[config.mk]
export PLATFORM = asap7
export DESIGN_NAME = id_ex_stage_flat
export DESIGN_NICKNAME = d
export VERILOG_FILES = /design/src/rtl/id_ex_stage_if.sv /design/src/rtl/id_ex_stage.sv /design/src/flat_wrapper.sv
export SDC_FILE = /design/constraint.sdc
export NUM_CORES = 1
export LEC_CHECK = 0
export BUFFER_PORTS_ARGS = -buffer_cell BUFx2_ASAP7_75t_R
export CAP_MARGIN = 10
export CORE_AREA = 1.5 1.5 20.7 20.9
export CORNER = WC
export CTS_CLUSTER_DIAMETER = 20
export CTS_CLUSTER_SIZE = 20
export DETAILED_ROUTE_END_ITERATION = 6
export DIE_AREA = 0 0 22.2 22.4
export PLACE_DENSITY = 0.58
export SYNTH_ARGS = -nofsm -noshare
export SYNTH_HDL_FRONTEND = slang
export SYNTH_SLANG_ARGS = --single-unit
[constraint.sdc]
# times in ps, capacitances in fF
create_clock -name clk -period 725 [get_ports clk]
set_input_delay 72.5 -clock clk [delete_from_list [all_inputs] [get_ports clk]]
set_output_delay 72.5 -clock clk [all_outputs]
set_load 1 [all_outputs]
[src/rtl/id_ex_stage_if.sv]
// ID/EX stage bundle: upstream decoded instruction, forwarding taps and execute-side operands.
// Latency: n/a (wires only).
// Backpressure: in_valid/in_ready upstream, out_valid/out_ready downstream.
// master: drives instructions and consumes operands (decode + execute side).
// slave : the id_ex_stage itself.
interface id_ex_stage_if #(
   parameter int DW    = 32,
   parameter int AW    = 5,
   parameter int CNT_W = 16
);
   // upstream instruction
   logic             in_valid;
   logic             in_ready;
   logic [AW-1:0]    rs;
   logic [AW-1:0]    rt;
   logic [AW-1:0]    rd;
   logic [DW-1:0]    read_data1;
   logic [DW-1:0]    read_data2;
   logic [DW-1:0]    imm;
   logic             reg_write;
   logic             mem_to_reg;
   logic             mem_read;
   logic             mem_write;
   logic             alu_src;
   logic [3:0]       alu_op;
   logic             flush;
   // forwarding taps
   logic             exmem_reg_write;
   logic [AW-1:0]    exmem_rd;
   logic [DW-1:0]    exmem_result;
   logic             memwb_reg_write;
   logic [AW-1:0]    memwb_rd;
   logic [DW-1:0]    memwb_data;
   // execute side
   logic             out_valid;
   logic             out_ready;
   logic [DW-1:0]    operand_a;
   logic [DW-1:0]    operand_b;
   logic [DW-1:0]    store_data;
   logic [AW-1:0]    rd_out;
   logic [3:0]       alu_op_out;
   logic             reg_write_out;
   logic             mem_to_reg_out;
   logic             mem_read_out;
   logic             mem_write_out;
   logic             alu_src_out;
   // status
   logic             load_use_stall;
   logic [CNT_W-1:0] stall_cycles;

   modport master (
      output in_valid, rs, rt, rd, read_data1, read_data2, imm,
             reg_write, mem_to_reg, mem_read, mem_write, alu_src, alu_op, flush,
             exmem_reg_write, exmem_rd, exmem_result,
             memwb_reg_write, memwb_rd, memwb_data, out_ready,
      input  in_ready, out_valid, operand_a, operand_b, store_data, rd_out, alu_op_out,
             reg_write_out, mem_to_reg_out, mem_read_out, mem_write_out, alu_src_out,
             load_use_stall, stall_cycles
   );

   modport slave (
      input  in_valid, rs, rt, rd, read_data1, read_data2, imm,
             reg_write, mem_to_reg, mem_read, mem_write, alu_src, alu_op, flush,
             exmem_reg_write, exmem_rd, exmem_result,
             memwb_reg_write, memwb_rd, memwb_data, out_ready,
      output in_ready, out_valid, operand_a, operand_b, store_data, rd_out, alu_op_out,
             reg_write_out, mem_to_reg_out, mem_read_out, mem_write_out, alu_src_out,
             load_use_stall, stall_cycles
   );
endinterface

[src/rtl/id_ex_stage.sv]
// ID/EX stage: captures operands with EX/MEM > MEM/WB forwarding, stalls on load-use.
// Latency: 1 cycle from accepted input to out_valid; single-entry buffer.
// Backpressure: in_ready low while the entry is held (out_ready=0), on load-use hazard or flush.
// Ports: clk, rst_n (synchronous, active low); bus (slave) carries the upstream instruction
// (in_valid/in_ready, rs/rt/rd, read_data1/2, imm, control, alu_op, flush), the EX/MEM and
// MEM/WB forwarding taps, the execute-side operands (out_valid/out_ready, operand_a/b,
// store_data, rd_out, *_out control) and the load_use_stall / stall_cycles status.
module id_ex_stage #(
   parameter int DW    = 32,
   parameter int AW    = 5,
   parameter int CNT_W = 16
) (
   input  logic          clk,
   input  logic          rst_n,
   id_ex_stage_if.slave  bus
);

   logic [DW-1:0]    fwd_rs;
   logic [DW-1:0]    fwd_rt;
   logic             uses_rt;
   logic             stall;
   logic             ready;

   logic             out_valid_q;
   logic [DW-1:0]    operand_a_q;
   logic [DW-1:0]    operand_b_q;
   logic [DW-1:0]    store_data_q;
   logic [AW-1:0]    rd_q;
   logic [3:0]       alu_op_q;
   logic             reg_write_q;
   logic             mem_to_reg_q;
   logic             mem_read_q;
   logic             mem_write_q;
   logic             alu_src_q;
   logic [CNT_W-1:0] stall_cnt_q;

   // Forwarding muxes: the younger EX/MEM result wins over MEM/WB. The rd!=0 term keeps
   // r0 from ever being forwarded, since rd==rs then implies rs!=0.
   always_comb begin
      fwd_rs = bus.read_data1;
      if (bus.exmem_reg_write && (bus.exmem_rd != '0) && (bus.exmem_rd == bus.rs))
         fwd_rs = bus.exmem_result;
      else if (bus.memwb_reg_write && (bus.memwb_rd != '0) && (bus.memwb_rd == bus.rs))
         fwd_rs = bus.memwb_data;
   end

   always_comb begin
      fwd_rt = bus.read_data2;
      if (bus.exmem_reg_write && (bus.exmem_rd != '0) && (bus.exmem_rd == bus.rt))
         fwd_rt = bus.exmem_result;
      else if (bus.memwb_reg_write && (bus.memwb_rd != '0) && (bus.memwb_rd == bus.rt))
         fwd_rt = bus.memwb_data;
   end

   // rt only matters when it feeds the ALU or supplies store data.
   assign uses_rt = !bus.alu_src || bus.mem_write;

   // A held load whose destination the incoming instruction reads: its data does not
   // exist yet, so the consumer must wait until the load has moved on.
   assign stall = bus.in_valid && out_valid_q && mem_read_q && (rd_q != '0) &&
                  ((rd_q == bus.rs) || (uses_rt && (rd_q == bus.rt)));

   assign ready = (!out_valid_q || bus.out_ready) && !stall && !bus.flush;

   always_ff @(posedge clk) begin
      if (!rst_n) begin
         out_valid_q  <= 1'b0;
         operand_a_q  <= '0;
         operand_b_q  <= '0;
         store_data_q <= '0;
         rd_q         <= '0;
         alu_op_q     <= '0;
         reg_write_q  <= 1'b0;
         mem_to_reg_q <= 1'b0;
         mem_read_q   <= 1'b0;
         mem_write_q  <= 1'b0;
         alu_src_q    <= 1'b0;
      end else if (bus.flush) begin
         // payload is left as-is; only the valid bit is killed
         out_valid_q <= 1'b0;
      end else if (bus.in_valid && ready) begin
         out_valid_q  <= 1'b1;
         operand_a_q  <= fwd_rs;
         operand_b_q  <= bus.alu_src ? bus.imm : fwd_rt;
         store_data_q <= fwd_rt;
         rd_q         <= bus.rd;
         alu_op_q     <= bus.alu_op;
         reg_write_q  <= bus.reg_write;
         mem_to_reg_q <= bus.mem_to_reg;
         mem_read_q   <= bus.mem_read;
         mem_write_q  <= bus.mem_write;
         alu_src_q    <= bus.alu_src;
      end else if (bus.out_ready) begin
         out_valid_q <= 1'b0;
      end
   end

   // Saturating hazard counter; only reset clears it.
   always_ff @(posedge clk) begin
      if (!rst_n)
         stall_cnt_q <= '0;
      else if (stall && (stall_cnt_q != {CNT_W{1'b1}}))
         stall_cnt_q <= stall_cnt_q + 1'b1;
   end

   assign bus.in_ready       = ready;
   assign bus.load_use_stall = stall;
   assign bus.stall_cycles   = stall_cnt_q;
   assign bus.out_valid      = out_valid_q;
   assign bus.operand_a      = operand_a_q;
   assign bus.operand_b      = operand_b_q;
   assign bus.store_data     = store_data_q;
   assign bus.rd_out         = rd_q;
   assign bus.alu_op_out     = alu_op_q;
   assign bus.reg_write_out  = reg_write_q;
   assign bus.mem_to_reg_out = mem_to_reg_q;
   assign bus.mem_read_out   = mem_read_q;
   assign bus.mem_write_out  = mem_write_q;
   assign bus.alu_src_out    = alu_src_q;

endmodule

[src/flat_wrapper.sv]
// flat-port wrapper written by rule: the top's interface ports become plain ports
module id_ex_stage_flat 
#(
   parameter int DW    = 32,
   parameter int AW    = 5,
   parameter int CNT_W = 16
)
  (clk, rst_n, bus_in_valid, bus_rs, bus_rt, bus_rd, bus_read_data1, bus_read_data2, bus_imm, bus_reg_write, bus_mem_to_reg, bus_mem_read, bus_mem_write, bus_alu_src, bus_alu_op, bus_flush, bus_exmem_reg_write, bus_exmem_rd, bus_exmem_result, bus_memwb_reg_write, bus_memwb_rd, bus_memwb_data, bus_out_ready, bus_in_ready, bus_out_valid, bus_operand_a, bus_operand_b, bus_store_data, bus_rd_out, bus_alu_op_out, bus_reg_write_out, bus_mem_to_reg_out, bus_mem_read_out, bus_mem_write_out, bus_alu_src_out, bus_load_use_stall, bus_stall_cycles);
  id_ex_stage_if #(.DW(DW), .AW(AW), .CNT_W(CNT_W)) bus_i ();
  input  logic clk;
  input  logic rst_n;
  input wire logic [$bits(bus_i.in_valid)-1:0] bus_in_valid;
  input wire logic [$bits(bus_i.rs)-1:0] bus_rs;
  input wire logic [$bits(bus_i.rt)-1:0] bus_rt;
  input wire logic [$bits(bus_i.rd)-1:0] bus_rd;
  input wire logic [$bits(bus_i.read_data1)-1:0] bus_read_data1;
  input wire logic [$bits(bus_i.read_data2)-1:0] bus_read_data2;
  input wire logic [$bits(bus_i.imm)-1:0] bus_imm;
  input wire logic [$bits(bus_i.reg_write)-1:0] bus_reg_write;
  input wire logic [$bits(bus_i.mem_to_reg)-1:0] bus_mem_to_reg;
  input wire logic [$bits(bus_i.mem_read)-1:0] bus_mem_read;
  input wire logic [$bits(bus_i.mem_write)-1:0] bus_mem_write;
  input wire logic [$bits(bus_i.alu_src)-1:0] bus_alu_src;
  input wire logic [$bits(bus_i.alu_op)-1:0] bus_alu_op;
  input wire logic [$bits(bus_i.flush)-1:0] bus_flush;
  input wire logic [$bits(bus_i.exmem_reg_write)-1:0] bus_exmem_reg_write;
  input wire logic [$bits(bus_i.exmem_rd)-1:0] bus_exmem_rd;
  input wire logic [$bits(bus_i.exmem_result)-1:0] bus_exmem_result;
  input wire logic [$bits(bus_i.memwb_reg_write)-1:0] bus_memwb_reg_write;
  input wire logic [$bits(bus_i.memwb_rd)-1:0] bus_memwb_rd;
  input wire logic [$bits(bus_i.memwb_data)-1:0] bus_memwb_data;
  input wire logic [$bits(bus_i.out_ready)-1:0] bus_out_ready;
  output wire logic [$bits(bus_i.in_ready)-1:0] bus_in_ready;
  output wire logic [$bits(bus_i.out_valid)-1:0] bus_out_valid;
  output wire logic [$bits(bus_i.operand_a)-1:0] bus_operand_a;
  output wire logic [$bits(bus_i.operand_b)-1:0] bus_operand_b;
  output wire logic [$bits(bus_i.store_data)-1:0] bus_store_data;
  output wire logic [$bits(bus_i.rd_out)-1:0] bus_rd_out;
  output wire logic [$bits(bus_i.alu_op_out)-1:0] bus_alu_op_out;
  output wire logic [$bits(bus_i.reg_write_out)-1:0] bus_reg_write_out;
  output wire logic [$bits(bus_i.mem_to_reg_out)-1:0] bus_mem_to_reg_out;
  output wire logic [$bits(bus_i.mem_read_out)-1:0] bus_mem_read_out;
  output wire logic [$bits(bus_i.mem_write_out)-1:0] bus_mem_write_out;
  output wire logic [$bits(bus_i.alu_src_out)-1:0] bus_alu_src_out;
  output wire logic [$bits(bus_i.load_use_stall)-1:0] bus_load_use_stall;
  output wire logic [$bits(bus_i.stall_cycles)-1:0] bus_stall_cycles;
  assign bus_i.in_valid = bus_in_valid;
  assign bus_i.rs = bus_rs;
  assign bus_i.rt = bus_rt;
  assign bus_i.rd = bus_rd;
  assign bus_i.read_data1 = bus_read_data1;
  assign bus_i.read_data2 = bus_read_data2;
  assign bus_i.imm = bus_imm;
  assign bus_i.reg_write = bus_reg_write;
  assign bus_i.mem_to_reg = bus_mem_to_reg;
  assign bus_i.mem_read = bus_mem_read;
  assign bus_i.mem_write = bus_mem_write;
  assign bus_i.alu_src = bus_alu_src;
  assign bus_i.alu_op = bus_alu_op;
  assign bus_i.flush = bus_flush;
  assign bus_i.exmem_reg_write = bus_exmem_reg_write;
  assign bus_i.exmem_rd = bus_exmem_rd;
  assign bus_i.exmem_result = bus_exmem_result;
  assign bus_i.memwb_reg_write = bus_memwb_reg_write;
  assign bus_i.memwb_rd = bus_memwb_rd;
  assign bus_i.memwb_data = bus_memwb_data;
  assign bus_i.out_ready = bus_out_ready;
  assign bus_in_ready = bus_i.in_ready;
  assign bus_out_valid = bus_i.out_valid;
  assign bus_operand_a = bus_i.operand_a;
  assign bus_operand_b = bus_i.operand_b;
  assign bus_store_data = bus_i.store_data;
  assign bus_rd_out = bus_i.rd_out;
  assign bus_alu_op_out = bus_i.alu_op_out;
  assign bus_reg_write_out = bus_i.reg_write_out;
  assign bus_mem_to_reg_out = bus_i.mem_to_reg_out;
  assign bus_mem_read_out = bus_i.mem_read_out;
  assign bus_mem_write_out = bus_i.mem_write_out;
  assign bus_alu_src_out = bus_i.alu_src_out;
  assign bus_load_use_stall = bus_i.load_use_stall;
  assign bus_stall_cycles = bus_i.stall_cycles;
  id_ex_stage #(.DW(DW), .AW(AW), .CNT_W(CNT_W)) u_core (.clk(clk), .rst_n(rst_n), .bus(bus_i));
endmodule
==> out/results.ini, run 1 <==
[worst_setup_path]
crit_arrival_ps = 574
r2r_slack_ps = 148
cp_slowest_cell = DFFHQNx1
crit_path_start_kind = register
r2r_start = u_core.bus.rd_out[2]
rr_worst_depth = 7
timing.rr.end = u_core.bus.store_data[5]
worstPathCellList = XOR2x2, AND5x2, AO21x2, NAND2x1, OA211x2, BUFx2
slowest_delay_ps = 103
critPathKind = register to output pin
required_ps = 653
end_kind = output pin
crit_fanout = 13

[logic_synthesis]
synth_common_cells = INVx1, DFFHQNx1, OA211x2
yosys_warnings = 1
synth.distinct_cells = 38
synth_area_per_cell_um2 = 0.125
ys_seq_area_share_pct = 30.8
synth_seq_cells = 127
synth.largest_area_cell = DFFHQNx1
netlist_instances = 963
synthTopCellsByArea = DFFHQNx1, OA211x2, AO221x1, OA21x2, BUFx2
yosysMostFrequentCell = INVx1
synth_top_cell_area_share_pct = 30.8
synth_flop_cell = DFFHQNx1
syn_area_um2 = 120
async_flop_share_pct = 0
syn_nets = 1164

[power]
ir_drop_mv = 1.23
p_leak_nw = 1930
power_density_mw_per_mm2 = 3260
power.total_mw = 0.482

[routing]
m3WireLength_mm = 1.74
dr_total_vias = 10407
drc = 0
ant_nets = 0
vias_per_cell = 7.54
wl_m4_um = 503
firstDrtPassIters = 4
drt_iter0_markers = 238
m2_length_mm = 1.60
wire_per_inst_um = 3.01
wirelength_mm = 4.15

[outcome]
status = complete, no violations

[place]
hpwl_mm = 3.11
io_buffers = 329
gp_congestion = 0.583
placed_cell_area_um2 = 140

[sta]
fin_crit_sh_pct = 89.2
slew_violations = 0
hold_violations = 0
setup_tns_ps = 0
max_freq_mhz = 1550
tightest_slew_ps = 252
period_needed_ps = 646
grt_setup_unrepaired = no
relSlewSlack_pct = 21.3
setup_viol = 0
fin_worst_skew_ps = 8.41

[floorplanning]
die-area_um2 = 497
die_w_um = 22.2
core.rowCount = 71
die_h_um = 22.4
io_pins = 330
core_um2 = 367
start_util_pct = 32.7

[clock_network]
cts_inserted_buffers = 17
cts_setup_buffers = 0
h-tree-depth = 4
cts_tree = done
cts_buffer_depth = 2
clock_sinks = 127
cts-root-buf = BUFx4
clk_pin_slew_worst_paths_ps = 23
clk_latency_ps = 126

[layout]
final_util_pct = 40.2
diodes = 0
syn2layout_area_growth_pct = 22.9
final_layout_size_suffix_gt1_share_pct = 56.7
layout.nets = 1427
design_area_um2 = 148

[min_path]
holdPathStages = 3
min_to = u_core.bus.out_valid
holdCritStartpoint = bus_out_ready
min_path_type = input pin to register

[global_routing]
grt_pass1_vias = 9549
grt_pass1_wl_mm = 5.88
overflow = 0
grt_max_degree = 86
grt_usage_pct = 9.74

[job]
drv_cap = 0

## metal layers
layer	global-route usage, %	part of all wire (%)	vias to the layer above
M7	0	0	-
M6	0	0	0
M5	4.95	7.5	2
M4	4.52	12	215
M3	17.1	42	716
M2	21.7	39	5575
M1	-	-	3899
## cell families after synthesis
group                     synth area share (%)
AOI/OAI and AO/OA                         31.5
xor gates and xnor gates                  4.29
buffers and inverters                     13.2
DFF                                       30.8
and+or+nand+nor                           20.2
## registers in the layout, indices dropped and copies added (netlist names)
name	flops
u_core.bus.out_valid	1
u_core.bus.rd_out	5
u_core.bus.alu_src_out	1
u_core.bus.operand_b	32
u_core.bus.store_data	32
u_core.bus.mem_write_out	1
u_core.bus.stall_cycles	16
u_core.bus.mem_read_out	1
u_core.bus.mem_to_reg_out	1
u_core.bus.operand_a	32
u_core.bus.reg_write_out	1
u_core.bus.alu_op_out	4
## stage by stage
| step | hold slack (ps) | worst slack [ps] | cells |
|---|---|---|---|
| CTS | 0.947 | 71.3 | 1380 |
| finish | 9.55 | 78.6 | 1381 |
| global route | 0.913 | 50.6 | 1381 |
| floorplan | 86.1 | 238 | 963 |
| global placement | 90.7 | 126 | 1330 |
| detailed placement | 88.3 | 128 | 1330 |
## critical path: cells and delay by family, from the launching register on
| kind | cells | cell delay (ps) |
|---|---|---|
| AOI/OAI and AO/OA | 2 | 127 |
| and+or+nand+nor | 2 | 121 |
| DFF | 1 | 103 |
| xor gates and xnor gates | 1 | 62 |
| buffers and inverters | 1 | 34 |
## where the power goes
group          internal [mW]  leakage [nW]  switching [mW]
sequential             0.175           339         0.00351
combinational         0.0503          1470          0.0462
clock                  0.135           127          0.0705
total                  0.360          1930           0.120
## repair_timing
action,4_1_cts,5_1_grt
hold endpoints to repair,18,1
hold buffers,18,1
resized for setup,0,0
## worst max path at each step
stage	startpoint	end	slack, ps
final	u_core.bus.rd_out[2]	bus_in_ready	79
after global routing	u_core.bus.rd_out[3]	bus_in_ready	51
after CTS	u_core.bus.rd_out[2]	bus_in_ready	71
after detailed placement	bus_memwb_rd[4]	u_core.bus.operand_b[7]	128
after global placement	bus_memwb_rd[4]	u_core.bus.operand_b[22]	126
after floorplan	u_core.bus.rd_out[3]	bus_in_ready	238
## placed cells by master (no fill, tap or decap), drive strengths merged
| cell type | count |
|---|---|
| AND3 | 53 |
| OR4 | 7 |
| OR5 | 2 |
| AND4 | 19 |
| AOI221 | 16 |
| BUF | 397 |
| AO21 | 5 |
| NOR3 | 19 |
| AND5 | 4 |
| AO221 | 63 |
| OA211 | 86 |
| XOR2 | 13 |
| NOR2 | 19 |
| DFFHQN | 127 |
| NAND2 | 8 |
| AND2 | 69 |
| OR2 | 17 |
| AOI21 | 20 |
| NAND3 | 2 |
| INV | 136 |
| AOI211 | 16 |
| OR3 | 28 |
| XNOR2 | 19 |
| OA21 | 85 |
| OAI21 | 9 |
## final cells by class
cell class	instances	area [µm²]
fill	1904	220
multi-input combinational	579	67.2
sequential	127	37.0
timing repair buffer	368	27.2
clock buffer	29	5.93
inverter	133	5.83
tap	142	4.14
clock inverter	3	0.248
Power figures use the tool's default switching activity.
==> inputs of run 2 (changes only) <==
--- a/config.mk
+++ b/config.mk
@@ -13,6 +13,7 @@
 export CTS_CLUSTER_SIZE = 20
 export DETAILED_ROUTE_END_ITERATION = 6
 export DIE_AREA = 0 0 22.2 22.4
+export MAX_ROUTING_LAYER = M5
 export PLACE_DENSITY = 0.58
 export SYNTH_ARGS = -nofsm -noshare
 export SYNTH_HDL_FRONTEND = slang
==> constraint.sdc (replaced) <==
# times in ps, capacitances in fF
create_clock -name clk -period 725 [get_ports clk]
set_input_delay 72.5 -clock clk [delete_from_list [all_inputs] [get_ports clk]]
set_output_delay 72.5 -clock clk [all_outputs]
set_load 2 [all_outputs]
==> out/results.ini, run 2 (synthesis results as in run 1) <==
[worst_setup_path]
crit_path_end = bus_in_ready  ; unchanged
critPathTopFamily = compound AO/OA/AOI/OAI gates  ; unchanged
crit_buf_inv = 1  ; unchanged
crit_fanout = 13  ; unchanged
critPathKind = register to output pin  ; unchanged
r2r_slack_ps = 143  ; was 148 ps
rr_worst_depth = 7  ; unchanged
worstPathCellList = XOR2x2, AND5x2, AO21x2, NAND2x1, OA211x2, BUFx2  ; unchanged
end_kind = output pin  ; unchanged
r2r_start = u_core.bus.rd_out[3]  ; was u_core.bus.rd_out[2]
timing.rr.end = u_core.bus.store_data[5]  ; unchanged
required_ps = 653  ; about the same
cp_slowest_cell = DFFHQNx1  ; unchanged
crit_path_start_kind = register  ; unchanged
crit_start = u_core.bus.rd_out[3]  ; was u_core.bus.rd_out[2]
crit_arrival_ps = 580  ; was 574 ps
crit_cells = 6  ; unchanged
slowest_delay_ps = 102  ; was 103 ps

[routing]
firstDrtPassIters = 4  ; unchanged
drt_iter0_markers = 261  ; was 238
wire_per_inst_um = 3.00  ; was 3.01 µm
ant_nets = 0  ; unchanged
dr_total_vias = 10361  ; was 10407
wirelength_mm = 4.13  ; was 4.15 mm
drc = 0  ; unchanged
vias_per_cell = 7.52  ; was 7.54

[clock_network]
clk_latency_ps = 125  ; was 126 ps
clk_pin_slew_worst_paths_ps = 22  ; was 23 ps
cts_inserted_buffers = 17  ; unchanged
cts_buffer_depth = 2  ; unchanged
clock_sinks = 127  ; unchanged
h-tree-depth = 4  ; unchanged
cts_tree = done  ; unchanged
cts-root-buf = BUFx4  ; unchanged

[floorplanning]
core.rowCount = 71  ; unchanged
die_h_um = 22.4  ; unchanged
die_w_um = 22.2  ; unchanged
io_pins = 330  ; unchanged
core_um2 = 367  ; unchanged
die-area_um2 = 497  ; unchanged
start_util_pct = 32.7  ; unchanged

[layout]
final_common_cell = BUFx2  ; unchanged
ff_latch_area_um2 = 37.0  ; unchanged
diodes = 0  ; unchanged
multi_input_area_um2 = 67.2  ; unchanged
syn2layout_area_growth_pct = 21.8  ; was 22.9%
nFillCells = 1875  ; was 1904
final_layout_size_suffix_gt1_share_pct = 56.6  ; was 56.7%
mostFrequentLayoutCells = BUFx2, INVx1, DFFHQNx1  ; unchanged
design_area_um2 = 146  ; was 148 µm²
layout.nets = 1426  ; was 1427

[job]
drv_cap = 0  ; unchanged

[global_routing]
grt_pass1_wl_mm = 5.88  ; about the same
overflow = 0  ; unchanged
grt_pass1_vias = 9522  ; was 9549
grt_max_degree = 85  ; was 86
grt_usage_pct = 12.7  ; was 9.74%

[sta]
hold_violations = 0  ; unchanged
tightest_slew_ps = 300  ; was 252 ps
slew_violations = 0  ; unchanged
relSlewSlack_pct = 6.29  ; was 21.3%
fin_crit_sh_pct = 90.0  ; was 89.2%
timing.hold.ws_ps = 11.2  ; was 9.55 ps
max_freq_mhz = 1530  ; was 1550 MHz
period_needed_ps = 652  ; was 646 ps
fin_worst_skew_ps = 7.72  ; was 8.41 ps
setup_viol = 0  ; unchanged
setup_tns_ps = 0  ; unchanged
grt_setup_unrepaired = no  ; unchanged

[power]
power_density_mw_per_mm2 = 3090  ; was 3260 mW/mm²
ir_drop_mv = 1.22  ; was 1.23 mV
p_leak_nw = 1900  ; was 1930 nW

[min_path]
min_path_type = input pin to register  ; unchanged

[place]
io_buffers = 329  ; unchanged
hpwl_mm = 3.10  ; was 3.11 mm
placed_cell_area_um2 = 140  ; about the same
gp_congestion = 0.633  ; was 0.583

[outcome]
status = complete, no violations  ; unchanged

run 2: cell types whose count changed in the layout (fill, tap and decap cells not counted):
cell | previous run | this run
BUFx24 | 2 | 1
BUFx4f | 1 | 6
BUFx10 | 23 | 17
INVx3 | 2 | 3
BUFx2 | 362 | 361
BUFx3 | 3 | 2
INVx5 | 1 | 0
run 2: layout make-up:
type                            count  share of cell area, %
Clock buffer                       26                   3.27
Clock inverter                      3                  0.149
Inverter                          133                   3.99
Multi-Input combinational cell    579                   45.9
Sequential cell                   127                   25.3
Tap cell                          142                   2.83
Timing Repair Buffer              367                   18.5
run 2: report_power, final:
part	internal (mW)	switching [mW]	leakage [nW]	total [mW]
combinational	0.0504	0.0497	1460	0.102
clock	0.105	0.0667	99.1	0.172
sequential	0.175	0.00352	339	0.179
run 2: worst min path at each step:
stage,cells past startpoint,slack (ps),endpoint,startpoint
3_5_place_dp,1,88,u_core.bus.operand_b[31],u_core.bus.operand_b[31]
5_1_grt,3,0.2,u_core.bus.out_valid,bus_out_ready
2_1_floorplan,1,86,u_core.bus.operand_b[13],u_core.bus.operand_b[13]
4_1_cts,3,2,u_core.bus.out_valid,bus_flush
6_report,3,11,u_core.bus.out_valid,bus_out_ready
3_3_place_gp,1,91,u_core.bus.operand_b[13],u_core.bus.operand_b[13]
run 2: worst reg2reg max path, stage delays in order, from the launching register on:
cell	delay (ps)
DFFHQNx1	102
XOR2x2	66
AND5x2	61
AO21x2	40
AO21x2	89
BUFx2	112
AND2x2	60
OA21x2	31
run 2: what timing repair did:
| action | CTS | global route |
|---|---|---|
| endpoints found under the hold margin | 18 | 0 |
| gates resized for setup | 0 | 0 |
| setup buffers | 0 | 0 |
| hold buffers | 18 | 0 |
run 2: through the flow:
step / total power [mW] / std cells / util, % / worst slack (ps)
after floorplan: 0.252 / 963 / - / 235
after global placement: 0.284 / 1330 / 38.1 / 123
after detailed placement: 0.284 / 1330 / 38.1 / 129
after CTS: 0.455 / 1377 / 39.8 / 67.0
after global routing: 0.466 / 1377 / 39.8 / 47.8
final: 0.452 / 1377 / 39.8 / 72.7
run 2: layer usage:
| metal | vias to the layer above | GRT usage (%) | wire, µm |
|---|---|---|---|
| M7 | - | - | 0 |
| M6 | 0 | - | 0 |
| M5 | 0 | 4.40 | 282 |
| M4 | 212 | 3.95 | 432 |
| M3 | 729 | 17.4 | 1760 |
| M2 | 5527 | 22.2 | 1660 |
| M1 | 3893 | - | - |
==> inputs of run 3 (changes only) <==
--- a/config.mk
+++ b/config.mk
@@ -13,6 +13,7 @@
 export CTS_CLUSTER_SIZE = 20
 export DETAILED_ROUTE_END_ITERATION = 6
 export DIE_AREA = 0 0 22.2 22.4
+export GPL_TIMING_DRIVEN = 0
 export MAX_ROUTING_LAYER = M5
 export PLACE_DENSITY = 0.58
 export SYNTH_ARGS = -nofsm -noshare
==> out/results.ini, run 3 (synthesis results as in run 1) <==
[outcome]
status = complete, no violations  ; unchanged

[worst_setup_path]
timing.rr.end = u_core.bus.rd_out[2]  ; was u_core.bus.store_data[5]
end_kind = output pin  ; unchanged
required_ps = 653  ; about the same
critPathKind = register to output pin  ; unchanged
crit_fanout = 10  ; was 13
r2r_slack_ps = 187  ; was 143 ps
crit_arrival_ps = 621  ; was 580 ps
rr_worst_depth = 8  ; was 7
crit_path_start_kind = register  ; unchanged
r2r_start = u_core.bus.rd_out[0]  ; was u_core.bus.rd_out[3]

[routing]
wire_per_inst_um = 2.99  ; was 3.00 µm
drc = 0  ; unchanged
vias_per_cell = 7.38  ; was 7.52
wirelength_mm = 4.42  ; was 4.13 mm
ant_nets = 0  ; unchanged
firstDrtPassIters = 6  ; was 4
drt_iter0_markers = 237  ; was 261
dr_total_vias = 10903  ; was 10361

[layout]
stdcell_count = 1478  ; was 1377
nFillCells = 2004  ; was 1875
syn2layout_area_growth_pct = 29.2  ; was 21.8%
ff_latch_area_um2 = 37.0  ; unchanged
multi_input_area_um2 = 67.2  ; about the same
mostFrequentLayoutCells = BUFx2, INVx1, DFFHQNx1  ; unchanged
diodes = 0  ; unchanged
layout.nets = 1527  ; was 1426
final_layout_size_suffix_gt1_share_pct = 59.7  ; was 56.6%
final_common_cell = BUFx2  ; unchanged

[global_routing]
grt_pass1_wl_mm = 6.18  ; was 5.88 mm
grt_pass1_vias = 10001  ; was 9522
grt_max_degree = 17  ; was 85
grt_usage_pct = 13.5  ; was 12.7%
overflow = 0  ; unchanged

[clock_network]
clk_pin_slew_worst_paths_ps = 23  ; was 22 ps
cts_buffer_depth = 2  ; unchanged
clock_sinks = 127  ; unchanged
cts_inserted_buffers = 17  ; unchanged
h-tree-depth = 4  ; unchanged
clk_latency_ps = 126  ; was 125 ps
cts-root-buf = BUFx4  ; unchanged
cts_tree = done  ; unchanged

[power]
p_clk_share_pct = 40.6  ; was 38.1%
switching_share_pct = 25.1  ; was 26.5%
switching_power_mw = 0.122  ; was 0.120 mW
comb_power_share_pct = 22.6  ; was 22.5%
ir_drop_mv = 1.68  ; was 1.22 mV
power_frac_seq_pct = 36.8  ; was 39.5%
p_leak_nw = 2100  ; was 1900 nW
power_density_mw_per_mm2 = 3130  ; was 3090 mW/mm²
internal_power_mw = 0.361  ; was 0.331 mW

[sta]
period_needed_ps = 694  ; was 652 ps
fin_worst_skew_ps = 8.16  ; was 7.72 ps
setup_tns_ps = 0  ; unchanged
fin_crit_sh_pct = 95.7  ; was 90.0%
grt_setup_unrepaired = no  ; unchanged
hold_violations = 0  ; unchanged
tightest_slew_ps = 150  ; was 300 ps
max_freq_mhz = 1440  ; was 1530 MHz
setup_viol = 0  ; unchanged
relSlewSlack_pct = 53.2  ; was 6.29%
slew_violations = 0  ; unchanged

[floorplanning]
io_pins = 330  ; unchanged
start_util_pct = 32.7  ; unchanged
core_um2 = 367  ; unchanged
core.rowCount = 71  ; unchanged
die_h_um = 22.4  ; unchanged
die-area_um2 = 497  ; unchanged
die_w_um = 22.2  ; unchanged

[job]
drv_cap = 0  ; unchanged

[place]
io_buffers = 328  ; was 329
hpwl_mm = 3.65  ; was 3.10 mm
dp.cells = 1433  ; was 1330
gp_congestion = 0.670  ; was 0.633

[min_path]
holdCritStartpoint = bus_imm[5]  ; was bus_out_ready
min_path_type = input pin to register  ; unchanged
min_to = u_core.bus.operand_b[5]  ; was u_core.bus.out_valid
holdPathStages = 4  ; was 3

[run 3: layout make-up]
type                    count  area share (%)
plain buffers             124            6.46
clock buffers              29            3.78
inverters                 133            3.75
multi-input cells         579            43.3
flip-flops and latches    127            23.9
well taps                 142            2.67
repair buffers            344            16.2
[run 3: what timing repair did]
| action | 4_1_cts | 5_1_grt |
|---|---|---|
| setup buffers | 0 | 0 |
| hold buffers | 16 | 0 |
| gates resized for setup | 0 | 0 |
| endpoints found under the hold margin | 16 | 0 |
[run 3: through the flow]
stage               util (%)  hold WS [ps]  total power, mW  cell area [µm²]  setup WS, ps
finish                  42.2          16.9            0.485              155          31.4
global route            42.2          6.75            0.498              155          8.91
CTS                     42.2          10.3            0.487              155          28.2
detailed placement      40.3          87.8            0.292              148           163
global placement        40.3          90.3            0.292              148           163
floorplan                  -          86.1            0.252              120           235
[run 3: how the worst max path moves through the flow]
| stage | start | endpoint | cells past startpoint |
|---|---|---|---|
| final | u_core.bus.rd_out[0] | bus_in_ready | 8 |
| after CTS | u_core.bus.rd_out[3] | bus_in_ready | 8 |
| after floorplan | u_core.bus.rd_out[3] | bus_in_ready | 7 |
| after global placement | bus_alu_src | bus_in_ready | 9 |
| after detailed placement | bus_alu_src | bus_in_ready | 9 |
| after global routing | u_core.bus.rd_out[3] | bus_in_ready | 8 |
[run 3: worst max-delay path, stage by stage (launching register included)]
cell	delay (ps)
DFFHQNx1	104
XOR2x2	64
AND5x2	62
AO21x2	40
NAND2x1	31
BUFx2	60
OA211x2	67
BUFx2	32
BUFx2	34
[run 3: layer usage]
layer,GRT usage [%],vias up,routed length [µm]
M1,-,4095,-
M7,-,-,0
M3,19.0,801,1880
M2,22.8,5795,1650
M5,4.93,0,320
M4,4.71,212,560
M6,-,0,0
[run 3: power groups by stage]
stage	logic, mW	registers (mW)	clock network [mW]
2_1_floorplan	0.0691	0.183	0
3_3_place_gp	0.108	0.184	0
3_5_place_dp	0.108	0.184	0
4_1_cts	0.110	0.178	0.198
5_1_grt	0.115	0.179	0.205
6_report	0.110	0.178	0.197
